<file path="src/rtl/alu_pkg.sv">
// Shared ALU definitions: field widths, the packed instruction word type and op codes.
package alu_pkg;

    localparam int CTRL_W = 3;
    localparam int OPND_W = 6;
    localparam int WORD_W = CTRL_W + 2 * OPND_W;

    // One ALU instruction word laid out as {control, A, B}, MSB first
    typedef logic [WORD_W-1:0] alu_word_t;

    // Op codes carried in the control field
    typedef enum logic [CTRL_W-1:0] {
        OP_ADD  = 3'd0,
        OP_SUB  = 3'd1,
        OP_AND  = 3'd2,
        OP_OR   = 3'd3,
        OP_XOR  = 3'd4,
        OP_SHL  = 3'd5,
        OP_SHR  = 3'd6,
        OP_PASS = 3'd7
    } alu_op_e;

endpackage

</file>
<file path="src/rtl/alu_word_packer_sync_fifo.sv">
// Small synchronous FIFO with an occupancy counter; the counter alone tells full from
// empty so the pointers can wrap naturally. Read data is forced to zero while empty.
module sync_fifo #(
    parameter int WIDTH = 15,
    parameter int DEPTH = 4
) (
    input  logic                     clock,
    input  logic                     reset_n,
    input  logic                     push,
    input  logic                     pop,
    input  logic [WIDTH-1:0]         wdata,
    output logic [WIDTH-1:0]         rdata,
    output logic                     full,
    output logic                     empty,
    output logic [$clog2(DEPTH):0]   count
);

    localparam int AW = $clog2(DEPTH);
    localparam logic [AW-1:0] PTR_ONE    = 1;
    localparam logic [AW:0]   COUNT_FULL = DEPTH[AW:0];
    localparam logic [AW:0]   COUNT_ONE  = 1;

    logic [WIDTH-1:0] mem [DEPTH];
    logic [AW-1:0]    wr_ptr_reg;
    logic [AW-1:0]    rd_ptr_reg;
    logic [AW:0]      count_reg;
    logic             do_push;
    logic             do_pop;

    assign full    = (count_reg == COUNT_FULL);
    assign empty   = (count_reg == '0);
    assign count   = count_reg;

    // A push while full and a pop while empty are silently ignored
    assign do_push = push && !full;
    assign do_pop  = pop && !empty;

    // Output word is the head entry; zero when nothing is buffered
    assign rdata   = empty ? '0 : mem[rd_ptr_reg];

    // Storage write: contents are never reset, only the pointers are
    always_ff @(posedge clock) begin
        if (do_push) begin
            mem[wr_ptr_reg] <= wdata;
        end
    end

    // Pointer and occupancy update; reset overrides any push or pop
    always_ff @(posedge clock) begin
        if (!reset_n) begin
            wr_ptr_reg <= '0;
            rd_ptr_reg <= '0;
            count_reg  <= '0;
        end else begin
            if (do_push) begin
                wr_ptr_reg <= wr_ptr_reg + PTR_ONE;
            end
            if (do_pop) begin
                rd_ptr_reg <= rd_ptr_reg + PTR_ONE;
            end
            if (do_push && !do_pop) begin
                count_reg <= count_reg + COUNT_ONE;
            end else if (do_pop && !do_push) begin
                count_reg <= count_reg - COUNT_ONE;
            end
        end
    end

endmodule

</file>
<file path="src/rtl/alu_word_packer.sv">
// Packs an op code and two operands into one ALU instruction word {control, A, B}
// and buffers the words in a small FIFO with valid/ready on both sides.
// Occupancy states (idle / partial / full) are read straight off the FIFO count.
module alu_word_packer
    import alu_pkg::*;
#(
    parameter int DEPTH = 4
) (
    input  logic                     clock,
    input  logic                     reset_n,
    input  logic                     in_valid,
    output logic                     in_ready,
    input  logic [CTRL_W-1:0]        control,
    input  logic [OPND_W-1:0]        A,
    input  logic [OPND_W-1:0]        B,
    output logic                     out_valid,
    input  logic                     out_ready,
    output logic [WORD_W-1:0]        data,
    output logic [$clog2(DEPTH):0]   count
);

    alu_word_t packed_word;
    logic      fifo_full;
    logic      fifo_empty;

    // Fixed bit order: control in the top bits, B in the bottom bits
    assign packed_word = {control, A, B};

    // Handshake flags come only from registered occupancy, never from in_valid/out_ready
    assign in_ready  = !fifo_full;
    assign out_valid = !fifo_empty;

    sync_fifo #(
        .WIDTH (WORD_W),
        .DEPTH (DEPTH)
    ) u_fifo (
        .clock   (clock),
        .reset_n (reset_n),
        .push    (in_valid),
        .pop     (out_ready),
        .wdata   (packed_word),
        .rdata   (data),
        .full    (fifo_full),
        .empty   (fifo_empty),
        .count   (count)
    );

endmodule

</file>
<file path="config.mk">
export PLATFORM = ihp-sg13g2
export DESIGN_NAME = alu_word_packer
export DESIGN_NICKNAME = d
export VERILOG_FILES = /design/src/rtl/alu_pkg.sv /design/src/rtl/alu_word_packer_sync_fifo.sv /design/src/rtl/alu_word_packer.sv
export SDC_FILE = /design/constraint.sdc
export NUM_CORES = 1
export LEC_CHECK = 0
export ABC_CLOCK_PERIOD_IN_PS = 1900
export BUFFER_PORTS_ARGS = -buffer_cell sg13g2_buf_2
export CAP_MARGIN = 15
export CELL_PAD_IN_SITES_DETAIL_PLACEMENT = 1
export CELL_PAD_IN_SITES_GLOBAL_PLACEMENT = 1
export CORE_MARGIN = 20
export CORE_UTILIZATION = 45
export CTS_BUF_LIST = sg13g2_buf_16
export DETAILED_ROUTE_END_ITERATION = 8
export PLACE_DENSITY = 0.75
export SYNTH_ARGS = -nofsm -noshare
export SYNTH_HDL_FRONTEND = slang
export SYNTH_HIERARCHICAL = 1
export SYNTH_SLANG_ARGS = --single-unit
</file>
<file path="constraint.sdc">
create_clock -name clock -period 1.9 [get_ports clock]
set_clock_uncertainty 0.2 [all_clocks]
set_input_delay 0.38 -clock clock [delete_from_list [all_inputs] [get_ports clock]]
set_output_delay 0.38 -clock clock [all_outputs]
set_load 0.1 [all_outputs]
</file>
---- Word level (Yosys, flattened, before mapping) ----
Memory sizes are Yosys's and may differ from the RTL's. A register that Yosys moved wholly into a read port is not among the register bits.
Cells that the tools add are included.
word-level totals
  flip-flop bits (word level) ............. 7
  memory bits (writable) .................. 60
  memories kept ........................... 1
  input port bits ......................... 19
  output and inout port bits .............. 20
  logic and storage cells ................. 26
memories
  name        depth  bits a word  read ports  clocked after memory_dff  wr ports  RTL line                         text
  u_fifo.mem  4      15           1           1                         1         alu_word_packer_sync_fifo.sv:23  logic [WIDTH-1:0] mem [DEPTH];
cells by class
  $add $sub $neg .......................... 4
  equality and inequality tests ........... 1
  reductions and logical operators ........ 10
  multiplexer cells ....................... 7
operators by type and width
  kind                                                                 number
  15-bit 2-to-1 mux                                                    1
  3-bit 2-to-1 mux                                                     2
  2-bit by 1-bit adder with 2-bit output (second input constant)       2
  1-bit logical AND                                                    4
  1-bit zero test                                                      4
  2-bit 2-to-1 mux                                                     2
  3-bit by 1-bit adder with 3-bit output (second input constant)       1
  3-bit == test (second input constant)                                1
  3-bit zero test                                                      1
  3-bit by 1-bit subtractor with 3-bit output (second input constant)  1
  1-bit 2-to-1 mux                                                     2
  2-bit nonzero test                                                   1

---- Logic depth before layout (Yosys ltp) ----
  depth after elaboration ................. 7
  mapped depth ............................ 7
  mapped depth without buffers ............ 4

---- Modules after synthesis ----
Netlist, hierarchy kept.
by module, submodules not included
  module           times used  area an instance (sq um)  seq. area each (sq um)  cells each
  sync_fifo        1           5884.1                    3380.2                  221
  alu_word_packer  1           14.5                      0.0                     2

---- Worst setup path after synthesis ----
OpenSTA, ideal clock, no wires.
  kind .................................... register to output
  from .................................... register u_fifo.count_reg[1] (netlist: u_fifo/count[1])
  to ...................................... output port data[10]
  slack ................................... -0.224 ns
  path buffers ............................ 2
  data arrival time ....................... 1.544 ns
  data required time ...................... 1.320 ns
  cell stages (with the launch flop) ...... 5
  cell sequence ........................... dfrbpq_1 > buf_2 > nor3_2 > buf_1 > nor2b_1
on the way
  longest elaborated chain between the ends .. 2
ends and longest elaborated chain
  item                      RTL line                         text
  start: declaration        alu_word_packer_sync_fifo.sv:26  logic [AW:0] count_reg;
  start signal: assignment  alu_word_packer_sync_fifo.sv:62  count_reg <= count_reg + COUNT_ONE;
  start signal: assignment  alu_word_packer_sync_fifo.sv:64  count_reg <= count_reg - COUNT_ONE;
  3-bit zero test           alu_word_packer_sync_fifo.sv:31  assign empty = (count_reg == '0);
  via fifo_empty            alu_word_packer.sv:24            logic fifo_empty;
  15-bit 2-to-1 mux         alu_word_packer_sync_fifo.sv:39  assign rdata = empty ? '0 : mem[rd_ptr_reg];
  end: declaration          alu_word_packer.sv:18            output logic [WORD_W-1:0] data,
The timed path passes the listed nets, and every way through them passes these cells.

==> metrics.md <==
| Metric | Value |
|---|---|
| Worst EP arrival | `1.23 ns` |
| Hold WS | `~0.11 ns` |
| Area Overhead vs Synth | `27.9%` |
| I/O Pins | `39` |
| Post-route ant nets | `0` |
| CTS clk-pin slew, worst paths | `around 0.020 ns` |
| Sw Share | `0.188` |
| Number of cell rows | `29` |
| Fraction of layout cells with a size suffix above 1 | `0.213` |
| Number of inserted diodes | `0` |
| Pin count of the biggest net entering global routing | `17` |
| Crit path cell chain | `buf_8, mux4_1, nor2b_1, buf_2` |
| HP Class | `reg2reg` |
| Total number of vias | `~2,000` |
| Die Wd | `approximately 150 um` |
| CP peak stage delay | `around 0.34 ns` |
| DR pass1 iterations | `4` |
| Initial Util | `0.471` |
| Final Hold Fails | `0` |
| Die area | `23,900 sq um` |
| Max-fanout violation count | `1` |
| Core Area | `~13,000 sq um` |
| Max reg flops | `60` |
| Pwr Density | `687 nW/um^2` |
| Clock Tree Root | `buf_16` |
| Yosys reg bits | `slightly below 70` |
| Clk buf depth | `2` |
| Crit Path Max Fanout | `6` |
| Grt ovf | `0` |
| P_int | `between 4 and 5 mW` |
| Clk pwr share | `0.350` |
| Iteration-0 DRC Markers | `72` |
| Max-slew violations | `0` |
| Post-DP Area | `6720 sq um` |
| Via density | `between 5 and 6` |
| DRC Markers | `0` |
| Die height | `approximately 150 um` |
| First-pass GRT wire length | `15,300 um` |
| Required @ worst endpoint | `between 1 and 1.5 ns` |
| Filler cells | `between 700 and 800` |
| Avg Cell Area, Syn | `between 20 and 30 sq um` |
| PortBufs | `38` |
| # clock sinks | `69` |
| Unrepaired setup endpoints after global routing | `no` |
| Setup CP Type | `reg2out` |
| CP Capture Type | `output pin` |
| CP Launch Type | `flip-flop` |
| Combinational Power Share | `0.135` |
| Utilization after layout | `0.603` |
| RePlAce Congestion | `0.489` |
| Synthesized cell area | `5900 sq um` |
| Seq. cell area | `~3400 sq um` |
| Net Sw Power | `975 uW` |
| Clock buffer count from CTS | `17` |
| Initial antenna violation count | `0` |
| Final setup viols | `0` |
| Synth Warn # | `4` |
| Max-cap viol count | `0` |
| Minimum clock period after layout | `around 1.8 ns` |
| Max VDD drop | `5680 uV` |
| Worst-Skew Late Latency | `roughly 0.21 ns` |
| Leak pwr | `between 300 and 400 nW` |
| Fmax | `approximately 550 MHz` |
| Slew at the pin closest to its max-slew limit | `around 0.35 ns` |
| Hpwl dp | `slightly above 7000 um` |
| Status | `finished, violations left` |
| Max_slew headroom | `0.859` |
| WL/cell | `roughly 27 um` |
| Total Wirelength | `roughly 9700 um` |
| Global-route usage over all layers | `0.0590` |
| TAP cells | `0` |
| Seq pwr share | `0.515` |
| TritonCTS clock tree | `done` |
| Max stage delay cell, worst path | `dfrbpq_1` |
| Post-CTS sizing | `0` |
| CTS HTree Levels | `4` |
| Most frequent cells in the layout | `dfrbpq_1 (69), tiehi (69), mux2_1 (54)` |
| Tot Pwr | `just over 5 mW` |
| Final instance area | `7550 sq um` |
| Final period util | `0.950` |
| Seq/Total Area, Yosys | `0.573` |
| Area of the multi-input gates | `between 2000 and 2500 sq um` |
| Mapped Cells | `223` |
| Final net count | `between 300 and 400` |
| Vias in the first global route | `between 2,000 and 2,500` |
| Synth unique cells | `31` |
| Violated checks | `max-fanout violations` |
## final cells by class
class	count	area share
Sequential cell	69	0.448
Inverter	7	0.00553
Clock buffer	17	0.102
Tie cell	69	0.0664
Clock inverter	11	0.00793
Timing Repair Buffer	57	0.0719
Multi-Input combinational cell	132	0.298
## critical path, delay by kind of cell (launching register included)
kind / cells / cell delay (ns)
muxes: 1 / 0.24
DFF: 1 / 0.34
and+or+nand+nor: 1 / 0.08
buffers and inverters: 2 / 0.36
## stage by stage
stage | std cells | setup WS (ns) | setup TNS [ns]
2_1_floorplan | 291 | -0.224 | -2.38
3_3_place_gp | 334 | 0.272 | 0
3_5_place_dp | 334 | 0.236 | 0
4_1_cts | 362 | 0.0532 | 0
5_1_grt | 362 | 0.0165 | 0
6_report | 362 | 0.0942 | 0
## kinds of logic after synthesis
| logic type | share of synthesized area |
|---|---|
| compound gates | 0.0117 |
| xor+xnor | 0.0123 |
| buf+inv | 0.0443 |
| flops | 0.573 |
| mux | 0.283 |
| other cells | 0.00123 |
| simple gates | 0.0741 |
## path summary, 6_finish.rpt
kind | cells after the start | end | from | slack (ns)
setup / recovery | 4 | data[12] | flip-flop | 0.09
hold / removal | 1 | u_fifo/mem[3][0]$_DFFE_PP_ | u_fifo/mem[3][0]$_DFFE_PP_ | 0.11
setup reg to reg | 5 | u_fifo/mem[3][4]$_DFFE_PP_ | u_fifo/count[0]$_SDFFE_PN0P_ | 0.34
hold reg to reg | 1 | u_fifo/mem[3][0]$_DFFE_PP_ | u_fifo/mem[3][0]$_DFFE_PP_ | 0.11
## power by group through the flow
stage / registers (mW) / clock network [mW] / logic (mW)
after global placement: 2.68 / 0 / 0.684
final: 2.67 / 1.82 / 0.698
after detailed placement: 2.69 / 0 / 0.697
after global routing: 2.71 / 1.90 / 0.747
after floorplan: 2.63 / 0 / 0.585
after CTS: 2.68 / 1.85 / 0.706
## cells in the mapped netlist
| master | count | share of area |
|---|---|---|
| buf_2 | 4 | 0.0062 |
| mux2_1 | 54 | 0.17 |
| nand3b_1 | 1 | 0.0022 |
| nor2_2 | 1 | 0.0018 |
| xor2_1 | 1 | 0.0025 |
| nand2_1 | 2 | 0.0025 |
| nand2b_2 | 1 | 0.0025 |
| nand4_1 | 2 | 0.0037 |
| buf_8 | 4 | 0.016 |
| mux4_1 | 15 | 0.097 |
| nor3_2 | 3 | 0.0083 |
| or3_1 | 1 | 0.0022 |
| and2_1 | 1 | 0.0015 |
| buf_16 | 1 | 0.0077 |
| o21ai_1 | 4 | 0.0062 |
| mux2_2 | 6 | 0.020 |
| a21oi_1 | 2 | 0.0031 |
| or2_1 | 1 | 0.0015 |
| nor2b_1 | 18 | 0.028 |
| tiehi | 1 | 0.0012 |
| buf_4 | 1 | 0.0025 |
| nand3_1 | 4 | 0.0062 |
| nor4_1 | 1 | 0.0018 |
| xnor2_1 | 4 | 0.0098 |
| dfrbpq_1 | 69 | 0.57 |
| nor2_1 | 8 | 0.0098 |
| buf_1 | 4 | 0.0049 |
| and4_1 | 1 | 0.0025 |
| inv_1 | 5 | 0.0046 |
| inv_2 | 2 | 0.0025 |
| a221oi_1 | 1 | 0.0025 |
## repair_timing
item                       in CTS  in global routing
setup buffers                   0                  0
hold buffers                    0                  0
setup endpoints to repair       0                  1
## layer usage
metal | up-vias | wire length [um] | track usage
Metal3 | 8 | 4270 | 0.0924
Metal1 | 1072 | - | -
Metal4 | 0 | 29 | 0
Metal5 | - | 0 | 0
Metal2 | 887 | 5430 | 0.151
(Power assumes the default switching activity.)
